--- config.mk ---
export PLATFORM = ihp-sg13g2
export DESIGN_NAME = bpsk_demodulator_flat
export DESIGN_NICKNAME = d
export VERILOG_FILES = /design/src/rtl/bpsk_pkg.sv /design/src/rtl/bpsk_demodulator_if.sv /design/src/rtl/bpsk_correlator.sv /design/src/rtl/bpsk_demodulator.sv /design/src/flat_wrapper.sv
export SDC_FILE = /design/constraint.sdc
export NUM_CORES = 1
export LEC_CHECK = 0
export ABC_AREA = 1
export BUFFER_PORTS_ARGS = -buffer_cell sg13g2_buf_4
export CAP_MARGIN = 5
export CORE_MARGIN = 24
export CORE_UTILIZATION = 30
export CTS_BUF_LIST = sg13g2_buf_4
export DETAILED_ROUTE_END_ITERATION = 16
export SLEW_MARGIN = 10
export SYNTH_ARGS = -nofsm -noshare
export SYNTH_HDL_FRONTEND = slang
export SYNTH_SLANG_ARGS = --single-unit
--- constraint.sdc ---
create_clock -name clk -period 3.2 [get_ports clk]
set_input_delay 0.48 -clock clk [delete_from_list [all_inputs] [get_ports clk]]
set_output_delay 0.48 -clock clk [all_outputs]
set_load 0.03 [all_outputs]
--- src/rtl/bpsk_pkg.sv ---
// Constants, helpers and state type shared by the BPSK modulator and demodulator.
// Both ends of the link import this so their sample and frame geometry agree.
package bpsk_pkg;

    localparam int SAMPLE_NUMBER_DEF = 256;
    localparam int SAMPLE_WIDTH_DEF  = 12;
    localparam int DATA_WIDTH_DEF    = 12;

    typedef enum logic {
        ST_IDLE = 1'b0,
        ST_ACC  = 1'b1
    } state_e;

    function automatic int midscale(input int sample_width);
        return 1 << (sample_width - 1);
    endfunction

    // Enough headroom for a full symbol of worst-case samples of one polarity.
    function automatic int acc_width(input int sample_width, input int sample_number);
        return sample_width + 1 + $clog2(sample_number);
    endfunction

endpackage

--- src/rtl/bpsk_demodulator_if.sv ---
// Sample-in / codeword-out bundle of the BPSK demodulator.
interface bpsk_demodulator_if #(
    parameter int SAMPLE_WIDTH = bpsk_pkg::SAMPLE_WIDTH_DEF,
    parameter int DATA_WIDTH   = bpsk_pkg::DATA_WIDTH_DEF
) ();
    logic                    en;
    logic [SAMPLE_WIDTH-1:0] signal_in;
    logic                    busy;
    logic                    dv;
    logic                    abort;
    logic [DATA_WIDTH-1:0]   q;

    modport master (output en, output signal_in, input busy, input dv, input abort, input q);
    modport slave  (input en, input signal_in, output busy, output dv, output abort, output q);
endinterface

--- src/rtl/bpsk_correlator.sv ---
// Correlates each symbol period against a square-wave carrier and slices one bit.
// bit_valid/bit_out are combinational so the decision lands on the last sample's edge.
module bpsk_correlator
    import bpsk_pkg::*;
#(
    parameter int SAMPLE_NUMBER = SAMPLE_NUMBER_DEF,
    parameter int SAMPLE_WIDTH  = SAMPLE_WIDTH_DEF
) (
    input  logic                    clk,
    input  logic                    arst,
    input  logic                    en,
    input  logic                    clear,
    input  logic [SAMPLE_WIDTH-1:0] signal_in,
    output logic                    bit_valid,
    output logic                    bit_out
);
    localparam int CW  = $clog2(SAMPLE_NUMBER);
    localparam int AW  = acc_width(SAMPLE_WIDTH, SAMPLE_NUMBER);
    localparam int MID = midscale(SAMPLE_WIDTH);

    logic [CW-1:0]           cnt_q, cnt_d;
    logic signed [AW-1:0]    acc_q, acc_d;
    logic signed [AW-1:0]    acc_sum;
    logic signed [AW-1:0]    d_ext;
    logic signed [SAMPLE_WIDTH:0] d;

    always_comb begin
        d       = $signed({1'b0, signal_in}) - $signed((SAMPLE_WIDTH + 1)'(MID));
        d_ext   = {{(AW - SAMPLE_WIDTH - 1){d[SAMPLE_WIDTH]}}, d};
        // Counter MSB marks the second half-period, where the reference is negative.
        acc_sum = cnt_q[CW-1] ? (acc_q - d_ext) : (acc_q + d_ext);
        bit_valid = en && (&cnt_q);
        bit_out   = ~acc_sum[AW-1];

        cnt_d = cnt_q;
        acc_d = acc_q;
        if (clear) begin
            cnt_d = '0;
            acc_d = '0;
        end else if (en) begin
            cnt_d = cnt_q + 1'b1;
            acc_d = bit_valid ? '0 : acc_sum;
        end
    end

    always_ff @(posedge clk or negedge arst) begin
        if (!arst) begin
            cnt_q <= '0;
            acc_q <= '0;
        end else begin
            cnt_q <= cnt_d;
            acc_q <= acc_d;
        end
    end

endmodule

--- src/rtl/bpsk_demodulator.sv ---
// BPSK demodulator: frame FSM, symbol counter and codeword shift register around
// the carrier correlator. Emits one codeword per DATA_WIDTH symbols with a dv strobe.
module bpsk_demodulator
    import bpsk_pkg::*;
#(
    parameter int SAMPLE_NUMBER = SAMPLE_NUMBER_DEF,
    parameter int SAMPLE_WIDTH  = SAMPLE_WIDTH_DEF,
    parameter int DATA_WIDTH    = DATA_WIDTH_DEF
) (
    input  logic                clk,
    input  logic                arst,
    bpsk_demodulator_if.slave   bus
);
    localparam int SYW = (DATA_WIDTH > 1) ? $clog2(DATA_WIDTH) : 1;

    state_e                state_q, state_d;
    logic [SYW-1:0]        sym_q, sym_d;
    logic [DATA_WIDTH-1:0] shreg_q, shreg_d;
    logic [DATA_WIDTH-1:0] q_q, q_d;
    logic                  busy_q, busy_d;
    logic                  dv_q, dv_d;
    logic                  abort_q, abort_d;
    logic                  bit_valid, bit_out;
    logic                  clear;

    // Clearing on the same cycle en drops lets a new frame start right behind an abort.
    assign clear = (state_q == ST_ACC) && !bus.en;

    bpsk_correlator #(
        .SAMPLE_NUMBER (SAMPLE_NUMBER),
        .SAMPLE_WIDTH  (SAMPLE_WIDTH)
    ) u_correlator (
        .clk       (clk),
        .arst      (arst),
        .en        (bus.en),
        .clear     (clear),
        .signal_in (bus.signal_in),
        .bit_valid (bit_valid),
        .bit_out   (bit_out)
    );

    always_comb begin
        state_d = state_q;
        sym_d   = sym_q;
        shreg_d = shreg_q;
        q_d     = q_q;
        busy_d  = busy_q;
        dv_d    = 1'b0;
        abort_d = 1'b0;

        case (state_q)
            ST_IDLE: begin
                if (bus.en) begin
                    state_d = ST_ACC;
                    busy_d  = 1'b1;
                end
            end
            ST_ACC: begin
                if (!bus.en) begin
                    state_d = ST_IDLE;
                    busy_d  = 1'b0;
                    abort_d = 1'b1;
                    sym_d   = '0;
                end
            end
            default: state_d = ST_IDLE;
        endcase

        if (bit_valid) begin
            shreg_d = {shreg_q[DATA_WIDTH-2:0], bit_out};
            if (sym_q == SYW'(DATA_WIDTH - 1)) begin
                q_d     = shreg_d;
                dv_d    = 1'b1;
                busy_d  = 1'b0;
                state_d = ST_IDLE;
                sym_d   = '0;
            end else begin
                sym_d = sym_q + 1'b1;
            end
        end
    end

    always_ff @(posedge clk or negedge arst) begin
        if (!arst) begin
            state_q <= ST_IDLE;
            sym_q   <= '0;
            shreg_q <= '0;
            q_q     <= '0;
            busy_q  <= 1'b0;
            dv_q    <= 1'b0;
            abort_q <= 1'b0;
        end else begin
            state_q <= state_d;
            sym_q   <= sym_d;
            shreg_q <= shreg_d;
            q_q     <= q_d;
            busy_q  <= busy_d;
            dv_q    <= dv_d;
            abort_q <= abort_d;
        end
    end

    assign bus.busy  = busy_q;
    assign bus.dv    = dv_q;
    assign bus.abort = abort_q;
    assign bus.q     = q_q;

endmodule

--- src/flat_wrapper.sv ---
// flat-port wrapper written by rule: the top's interface ports become plain ports
module bpsk_demodulator_flat import bpsk_pkg::*;
#(
    parameter int SAMPLE_NUMBER = SAMPLE_NUMBER_DEF,
    parameter int SAMPLE_WIDTH  = SAMPLE_WIDTH_DEF,
    parameter int DATA_WIDTH    = DATA_WIDTH_DEF
)
  (clk, arst, bus_en, bus_signal_in, bus_busy, bus_dv, bus_abort, bus_q);
  bpsk_demodulator_if #(.SAMPLE_WIDTH(SAMPLE_WIDTH), .DATA_WIDTH(DATA_WIDTH)) bus_i ();
  input  logic clk;
  input  logic arst;
  input wire logic [$bits(bus_i.en)-1:0] bus_en;
  input wire logic [$bits(bus_i.signal_in)-1:0] bus_signal_in;
  output wire logic [$bits(bus_i.busy)-1:0] bus_busy;
  output wire logic [$bits(bus_i.dv)-1:0] bus_dv;
  output wire logic [$bits(bus_i.abort)-1:0] bus_abort;
  output wire logic [$bits(bus_i.q)-1:0] bus_q;
  assign bus_i.en = bus_en;
  assign bus_i.signal_in = bus_signal_in;
  assign bus_busy = bus_i.busy;
  assign bus_dv = bus_i.dv;
  assign bus_abort = bus_i.abort;
  assign bus_q = bus_i.q;
  bpsk_demodulator #(.SAMPLE_NUMBER(SAMPLE_NUMBER), .SAMPLE_WIDTH(SAMPLE_WIDTH), .DATA_WIDTH(DATA_WIDTH)) u_core (.clk(clk), .arst(arst), .bus(bus_i));
endmodule
==> results of run 1 <==
==> layout by cell type (no fill, tap or decap), drive strengths merged <==
cell type | Yosys | final
a21o | 2 | 2
a21oi | 37 | 37
and2 | 1 | 1
buf | 11 | 65
dfrbpq | 60 | 60
inv | 69 | 73
mux2 | 3 | 3
nand2 | 78 | 78
nand2b | 7 | 7
nand3 | 22 | 22
nand3b | 3 | 3
nand4 | 3 | 3
nor2 | 41 | 41
nor2b | 5 | 5
nor3 | 3 | 3
o21ai | 64 | 64
xnor2 | 17 | 17
xor2 | 4 | 4
==> stage by stage <==
step / setup WS [ns] / std cells / area, um^2
finish: 0.550 / 488 / 6840
detailed placement: 0.375 / 467 / 6570
global placement: 0.427 / 467 / 6570
floorplan: 0.777 / 430 / 6140
global route: 0.293 / 488 / 6840
CTS: 0.564 / 488 / 6840
==> sequential cells by signal, indices dropped and copies added, names as in the netlist <==
name and count:
u_core.shreg_q 11, u_core.u_correlator.cnt_q 8, u_core.sym_q 4, u_core.bus.abort 1, u_core.bus.dv 1, u_core.bus.q 12
u_core.bus.busy 1, u_core.u_correlator.acc_q 21, u_core.state_q 1
==> kinds of logic (layout without fill, tap and decap cells) <==
family                 Yosys count  count (layout)  share of synthesized area
XOR/XNOR                        21              21                     0.0497
AO/OA/AOI/OAI                  103             103                      0.154
flip-flops                      60              60                      0.479
AND/OR/NAND/NOR                163             163                      0.221
buffers and inverters           80             138                     0.0872
multiplexers                     3               3                    0.00887
==> worst max-delay path by stage <==
| stage | from | end | cells past startpoint |
|---|---|---|---|
| after floorplan | bus_signal_in[1] | u_core.shreg_q[0]$_DFFE_PN0P_ | 22 |
| after global placement | bus_signal_in[1] | u_core.shreg_q[0]$_DFFE_PN0P_ | 20 |
| after detailed placement | bus_signal_in[1] | u_core.u_correlator.acc_q[20]$_DFFE_PN0P_ | 21 |
| after CTS | u_core.u_correlator.cnt_q[7]$_DFFE_PN0P_ | u_core.shreg_q[0]$_DFFE_PN0P_ | 27 |
| after global routing | u_core.u_correlator.cnt_q[7]$_DFFE_PN0P_ | u_core.u_correlator.acc_q[20]$_DFFE_PN0P_ | 28 |
| final | u_core.u_correlator.cnt_q[7]$_DFFE_PN0P_ | u_core.shreg_q[0]$_DFFE_PN0P_ | 27 |
==> worst max-delay path, cell delays in order, from the launching register on <==
cell and delay, ns:
dfrbpq_1 0.41, inv_16 0.06, nor2b_2 0.10, nand2_1 0.05
a21oi_1 0.08, o21ai_1 0.20, nand2_2 0.08, nand2_2 0.05
nand2_2 0.05, nand2_2 0.05, nand2_2 0.06, nand2_2 0.05
nand2_2 0.06, nand2_2 0.04, nand3_1 0.10, nand2_1 0.08
nand4_1 0.16, nand3_1 0.10, nand3_1 0.10, nand2_2 0.06
nand2_2 0.05, nand2_2 0.05, nand3_1 0.09, nand2_2 0.06
nand3_1 0.15, nand3_1 0.09, nand3_1 0.09, nand2_1 0.04
==> routing by layer <==
layer   vias up  share of wire
Metal1     1533              -
Metal2     1230           0.55
Metal3       32           0.44
Metal4        0          0.011
Metal5        -              0
==> area by class of cell <==
type	count	area, um^2	area share
clock buffer	17	247	0.0361
sequential	60	2940	0.430
clock inverter	4	21.8	0.00318
inverter	69	408	0.0597
multi-input combinational	290	2660	0.389
timing repair buffer	48	559	0.0817
==> where the power goes <==
group	internal (W)	switching (W)
clock	0.000196	0.000183
combinational	0.000190	0.000317
sequential	0.00119	0.0000522
==> metrics.txt, run 1 <==
Clock transition at path regs 0.04 ns; Core Rows 37; final hold slack 0.293 ns; hold_buf cts 0; Clock Latency Late Sink 0.28 ns; Num CTS Buffers 17; cell depth of the worst hold path 2; Post-synth top cells 66 x inv_1, 64 x o21ai_1, 62 x nand2_1; global route hottest layer Metal2; synthesized net count 445; startpoint types register; Worst Path Required 3.36 ns; number of port buffers 29; routability cong. 0.496; fillers 1332; WP data arrival 2.81 ns; Root Buffer buf_4; Yosys warnings 1; GRT Total Usage 0.0395; Post-CTS Repair Setup Buffers 0; Core ar. 19900 um^2; CTS Sinks 60; Max Clock Freq 0.377 GHz; Layout area overhead 11.4%; RSZ-0062 raised after global routing no; Detailed Routing Iterations Pass 1 4; I/O Pins 30; grt ovf 0; Top FF cell, synth dfrbpq_1; failing checks fanout limit; Fin Clk Skew 0.00791 ns; Post-Route WL 10000 um; post-synthesis sequential area ratio 0.479; most frequent cell after synthesis inv_1; share of layout cells above drive strength 1 0.143; HP Start u_core.bus.q[7]$_DFFE_PN0P_; Synth area leaders dfrbpq_1 48%, o21ai_1 9.5%, nand2_1 7.3%, inv_1 5.9%, a21oi_1 5.3%; Design Power 0.00213 W; Die Span Y 191 um; mapped cell area 6140 um^2; CP Max Fanout 8; number of max-cap violations 0; Hold Path Sink u_core.bus.q[7]$_DFFE_PN0P_; R2R Path Start u_core.u_correlator.cnt_q[7]$_DFFE_PN0P_; class of the worst hold path reg2reg; leakage 842 nW; Worst R2R Setup Slack 0.55 ns; die area 36500 um^2; post-synth top area share 0.479; peak supply drop 8.95 mV; final core occ 0.343; Final setup viols 0; pwr dens 312 nW/um^2; DR WL Metal3 4420 um; CP endpoint kind register; initial antenna violation count 0; Clock Path Buffers 2; Global Route Metal2 Usage 0.0982; chip width 191 um; final net count 501; DR WL/cell 20.5 um; CTS tree built; n_taps 0; critical path class reg2reg; fin. max-slew vios 0; first-pass GRT wire length 16800 um; post_cts resized 0; DRT antenna net count 0; TNS Setup 0 ns; Starting Density 0.308; htree depth 4; Synth Register Bits 60; vias in the first global route 2798; R2R depth 27; Tcrit/Tclk final 0.828; ANT cells 0; final hold vios 0; DR WL Metal4 112 um; grt Metal3 use 0.0636; routing usage on Metal4 0; post-synth cell types 28; worst-margin pin slew 0.432 ns; DR vias 2795; maximum number of pins on one net before global-route repair 17; fin crit period 2.65 ns; Metal2 Wirelength 5500 um; area leader, netlist dfrbpq_1; Relative slew margins 0.828; Syn Area/Cell 14.3 um^2; Post-route DRC 0; Post-Syn Instances 430; HPWL after detailed placement 7770 um; vias per cell 5.73; pins over their fanout limit 1; Initial DRC Count 112; status complete, but fails checks; R2R Path End u_core.shreg_q[0]$_DFFE_PN0P_
Power figures use the tool's default switching activity.
==> run 2: changes to the inputs <==
==> constraint.sdc (replaced) <==
create_clock -name clk -period 2.3 [get_ports clk]
set_input_delay 0.345 -clock clk [delete_from_list [all_inputs] [get_ports clk]]
set_output_delay 0.345 -clock clk [all_outputs]
set_load 0.03 [all_outputs]
==> metrics.txt, run 2 (synthesis results as in run 1) <==
max reg flops 21; DRT antenna net count 0; post-route cell area 7460 um^2; Tcrit/Tclk final 0.994; R2R Path End u_core.u_correlator.acc_q[19]$_DFFE_PN0P_; Largest Register u_core.u_correlator.acc_q; final core occ 0.374; fin. max-slew vios 0; Design Power 0.00315 W; I/O Pins 30; Worst Path Required 2.46 ns; worst-margin pin slew 0.414 ns; Root Buffer buf_4; Clock transition at path regs 0.04 ns; vias per cell 5.42; CP endpoint kind register; fin crit period 2.29 ns; Worst R2R Setup Slack 0.01 ns; n_taps 0; number of port buffers 29; Die Span Y 191 um; DR vias 3079; pins over their fanout limit 1; HP Start bus_en; Post-Route WL 10600 um; ANT cells 0; share of layout cells above drive strength 1 0.137; Initial DRC Count 135; slowest stage delay, CP 0.25 ns; post-placement cell area 7080 um^2; Hold Path Sink u_core.bus.abort$_DFF_PN0_; RSZ-0062 raised after global routing yes; Post-route DRC 0; initial antenna violation count 0; Final setup viols 0; R2R depth 27; CTS tree built; final net count 581; Clock Path Buffers 2; Detailed Routing Iterations Pass 1 4; htree depth 4; HPWL after detailed placement 8240 um; routability cong. 0.495; Fin Clk Skew 0.00546 ns; first-pass GRT wire length 18300 um; final hold slack 0.256 ns; Core Rows 37; class of the worst hold path in2reg; peak supply drop 8.33 mV; Layout area overhead 21.5%; slowest stage cell, crit path dfrbpq_2; critical path class reg2reg; R2R Path Start u_core.u_correlator.cnt_q[7]$_DFFE_PN0P_; number of max-cap violations 0; CP most frequent cell nand2_2; fillers 1318; TNS Setup 0 ns; cell depth of the worst hold path 2; die area 36500 um^2; failing checks fanout limit; Num CTS Buffers 17; CTS Sinks 60; leakage 809 nW; Clock Latency Late Sink 0.27 ns; final hold vios 0; grt ovf 0; DR WL/cell 18.7 um; maximum number of pins on one net before global-route repair 17; most frequent cells in the layout 96 x buf_1, 70 x inv_1, 64 x o21ai_1; Relative slew margins 0.835; pwr dens 422 nW/um^2; GRT Total Usage 0.0423; commonest non-fill, non-tap cell in the layout buf_1; Max Clock Freq 0.437 GHz; CP Max Fanout 4; vias in the first global route 3201; Core ar. 19900 um^2; status complete, but fails checks; chip width 191 um; Starting Density 0.308; hold_buf cts 0; startpoint types register; WP data arrival 2.45 ns
## run 2: cell types whose count changed in the layout (fill, tap and decap cells not counted), sizes merged
| cell | delta |
|---|---|
| buf | +80 |
## run 2: routing by layer
metal	routed length (um)	part of all wire	global-route usage	vias up
Metal1	-	-	-	1697
Metal2	5820	0.55	0.104	1345
Metal4	168	0.016	0	0
Metal5	0	0	0	-
Metal3	4620	0.44	0.0692	37
## run 2: cell type report
class	count	area (um^2)	area share
multi-input cells	290	2680	0.359
inverters	69	408	0.0547
flip-flops and latches	60	2940	0.394
clock buffers	17	247	0.0331
repair buffers	128	1160	0.155
clock inverters	4	21.8	0.00292
## run 2: critical path: cells and delay by family (launching register included)
kind,cells,cell delay (ns)
buffers and inverters,2,0.07
AO/OA/AOI/OAI,1,0.11
XOR/XNOR,2,0.26
flip-flops,1,0.25
AND/OR/NAND/NOR,22,1.48
## run 2: metrics by stage
step,instances,worst slack [ns]
after floorplan,430,0.0115
after global placement,537,-0.175
after detailed placement,537,-0.217
after CTS,559,0.0114
after global routing,568,-0.239
final,568,0.0131
## run 2: report_power, final
group          total, W  switching, W  internal [W]
Clock          0.000515      0.000241      0.000273
Combinational  0.000892      0.000501      0.000391
Sequential      0.00174     0.0000773       0.00166
Total           0.00315      0.000819       0.00233
## run 2: how the worst max path moves through the flow
stage | start | endpoint | slack [ns] | cells past startpoint
6_report | u_core.u_correlator.cnt_q[7]$_DFFE_PN0P_ | u_core.u_correlator.acc_q[19]$_DFFE_PN0P_ | 0.01 | 27
5_1_grt | u_core.u_correlator.cnt_q[7]$_DFFE_PN0P_ | u_core.bus.q[0]$_DFFE_PN0P_ | -0.24 | 26
4_1_cts | u_core.u_correlator.cnt_q[7]$_DFFE_PN0P_ | u_core.shreg_q[0]$_DFFE_PN0P_ | 0.01 | 27
3_5_place_dp | bus_signal_in[1] | u_core.u_correlator.acc_q[20]$_DFFE_PN0P_ | -0.22 | 20
3_3_place_gp | bus_signal_in[1] | u_core.bus.q[0]$_DFFE_PN0P_ | -0.18 | 18
2_1_floorplan | bus_signal_in[1] | u_core.shreg_q[0]$_DFFE_PN0P_ | 0.01 | 22
## run 2: what timing repair did
item / 4_1_cts / 5_1_grt
setup buffers: 1 / 9
gates resized for setup: 2 / 6
setup endpoints to repair: 4 / 8
pin swaps: 2 / 4
==> run 3: changes to the inputs <==
--- a/config.mk
+++ b/config.mk
@@ -12,6 +12,7 @@
 export CORE_UTILIZATION = 30
 export CTS_BUF_LIST = sg13g2_buf_4
 export DETAILED_ROUTE_END_ITERATION = 16
+export SETUP_SLACK_MARGIN = 0.3
 export SLEW_MARGIN = 10
 export SYNTH_ARGS = -nofsm -noshare
 export SYNTH_HDL_FRONTEND = slang
==> metrics.txt, run 3 (synthesis results as in run 1) <==
critical path class reg2reg; routability cong. 0.506; Post-route DRC 0; max reg flops 21; initial antenna violation count 0; Largest Register u_core.u_correlator.acc_q; maximum number of pins on one net before global-route repair 17; worst-margin pin slew 0.226 ns; Max Clock Freq 0.423 GHz; Hold Path Sink u_core.bus.abort$_DFF_PN0_; Initial DRC Count 157; I/O Pins 30; GRT Total Usage 0.0442; Detailed Routing Iterations Pass 1 4; die area 36500 um^2; fin crit period 2.37 ns; post-placement cell area 7120 um^2; Inst Count DP 541; Tcrit/Tclk final 1.03; RSZ-0062 raised after global routing yes; slowest stage delay, CP 0.24 ns; first-pass GRT wire length 18800 um; final hold slack 0.242 ns; hold_buf cts 0; Fin Clk Skew 0.00656 ns; fin. max-slew vios 0; Design Power 0.00335 W; Root Buffer buf_4; HPWL after detailed placement 8300 um; pwr dens 431 nW/um^2; vias in the first global route 3269; Final setup viols 5; pins over their fanout limit 1; CP Max Fanout 3; R2R Path Start u_core.u_correlator.cnt_q[7]$_DFFE_PN0P_; ANT cells 0; Metal2 Wirelength 6230 um; Layout area overhead 26.7%; cell depth of the worst hold path 2; CP endpoint kind register; share of layout cells above drive strength 1 0.171; class of the worst hold path in2reg; startpoint types register; fillers 1284; leakage 797 nW; Clock transition at path regs 0.04 ns; DR vias 3233; WP data arrival 2.51 ns; Core Rows 37; commonest non-fill, non-tap cell in the layout buf_1; final core occ 0.390; HP Start bus_en; Die Span Y 191 um; Post-Route WL 11700 um; post-route cell area 7770 um^2; vias per cell 5.37; n_taps 0; Worst Path Required 2.44 ns; R2R Path End u_core.u_correlator.acc_q[11]$_DFFE_PN0P_; Clock Latency Late Sink 0.28 ns; Num CTS Buffers 17; DR WL Metal4 281 um; Starting Density 0.308; R2R depth 28; failing checks fanout limit, setup timing; Relative slew margins 0.910; grt ovf 0; slowest stage cell, crit path dfrbpq_2; htree depth 4; status complete, but fails checks; number of port buffers 29; Core ar. 19900 um^2; most frequent cells in the layout 118 x buf_1, 69 x inv_1, 64 x o21ai_1; DR WL/cell 19.4 um; CTS tree built; peak supply drop 11.8 mV; Worst R2R Setup Slack -0.07 ns; chip width 191 um; Setup WS post-layout -0.0661 ns; CTS Sinks 60; Clock Path Buffers 2; Layout Cells excl Fill 602; DR WL Metal3 5170 um; final net count 615; DRT antenna net count 0; number of max-cap violations 0; CP most frequent cell buf_1; final hold vios 0
-- run 3: cell types whose count changed in the layout (fill, tap and decap cells not counted), moves of 3 or more --
cell	change
a21oi_1	-7
a21oi_2	+7
buf_1	+22
nand2_1	-3
buf_2	+12
nand2_2	+3
-- run 3: per-stage QoR --
step           TNS, ns  setup slack (ns)
2_1_floorplan        0            0.0157
3_3_place_gp    -0.616            -0.124
5_1_grt          -1.76            -0.245
6_report        -0.131           -0.0661
3_5_place_dp     -1.20            -0.220
4_1_cts              0            0.0726
-- run 3: what timing repair did --
item / 4_1_cts / 5_1_grt
setup endpoints to repair: 11 / 16
resized for setup: 8 / 18
pin swaps: 4 / 11
setup buffers: 35 / 5
-- run 3: final cells by class --
type	instances	area [um^2]	share of cell area
sequential	60	2940	0.378
inverter	69	410	0.0527
clock buffer	17	247	0.0317
timing repair buffer	162	1420	0.182
clock inverter	4	21.8	0.00280
multi-input combinational	290	2740	0.352
-- run 3: power breakdown --
| part | internal (W) | switching, W |
|---|---|---|
| logic | 0.000493 | 0.000587 |
| registers | 0.00166 | 0.0000786 |
| clock network | 0.000273 | 0.000253 |
| total | 0.00243 | 0.000919 |
-- run 3: worst max-delay path by stage --
stage / startpoint / endpoint / slack, ns
floorplan: bus_signal_in[1] / u_core.shreg_q[0]$_DFFE_PN0P_ / 0.02
global placement: bus_signal_in[1] / u_core.shreg_q[0]$_DFFE_PN0P_ / -0.12
detailed placement: bus_signal_in[1] / u_core.u_correlator.acc_q[20]$_DFFE_PN0P_ / -0.22
CTS: u_core.u_correlator.cnt_q[7]$_DFFE_PN0P_ / u_core.shreg_q[0]$_DFFE_PN0P_ / 0.07
global route: u_core.u_correlator.cnt_q[7]$_DFFE_PN0P_ / u_core.u_correlator.acc_q[19]$_DFFE_PN0P_ / -0.25
finish: u_core.u_correlator.cnt_q[7]$_DFFE_PN0P_ / u_core.u_correlator.acc_q[11]$_DFFE_PN0P_ / -0.07
-- run 3: critical path: cells and delay by family, from the launching register on --
family / cells / cell delay, ns
AND/OR/NAND/NOR: 14 / 0.92
buffers and inverters: 11 / 0.73
flip-flops: 1 / 0.24
AO/OA/AOI/OAI: 1 / 0.05
XOR/XNOR: 2 / 0.27
-- run 3: layer usage --
metal | share of wire | global-route usage | vias to the layer above
Metal5 | 0 | 0 | -
Metal4 | 0.024 | 0 | 0
Metal1 | - | - | 1768
Metal3 | 0.44 | 0.0719 | 57
Metal2 | 0.53 | 0.109 | 1408
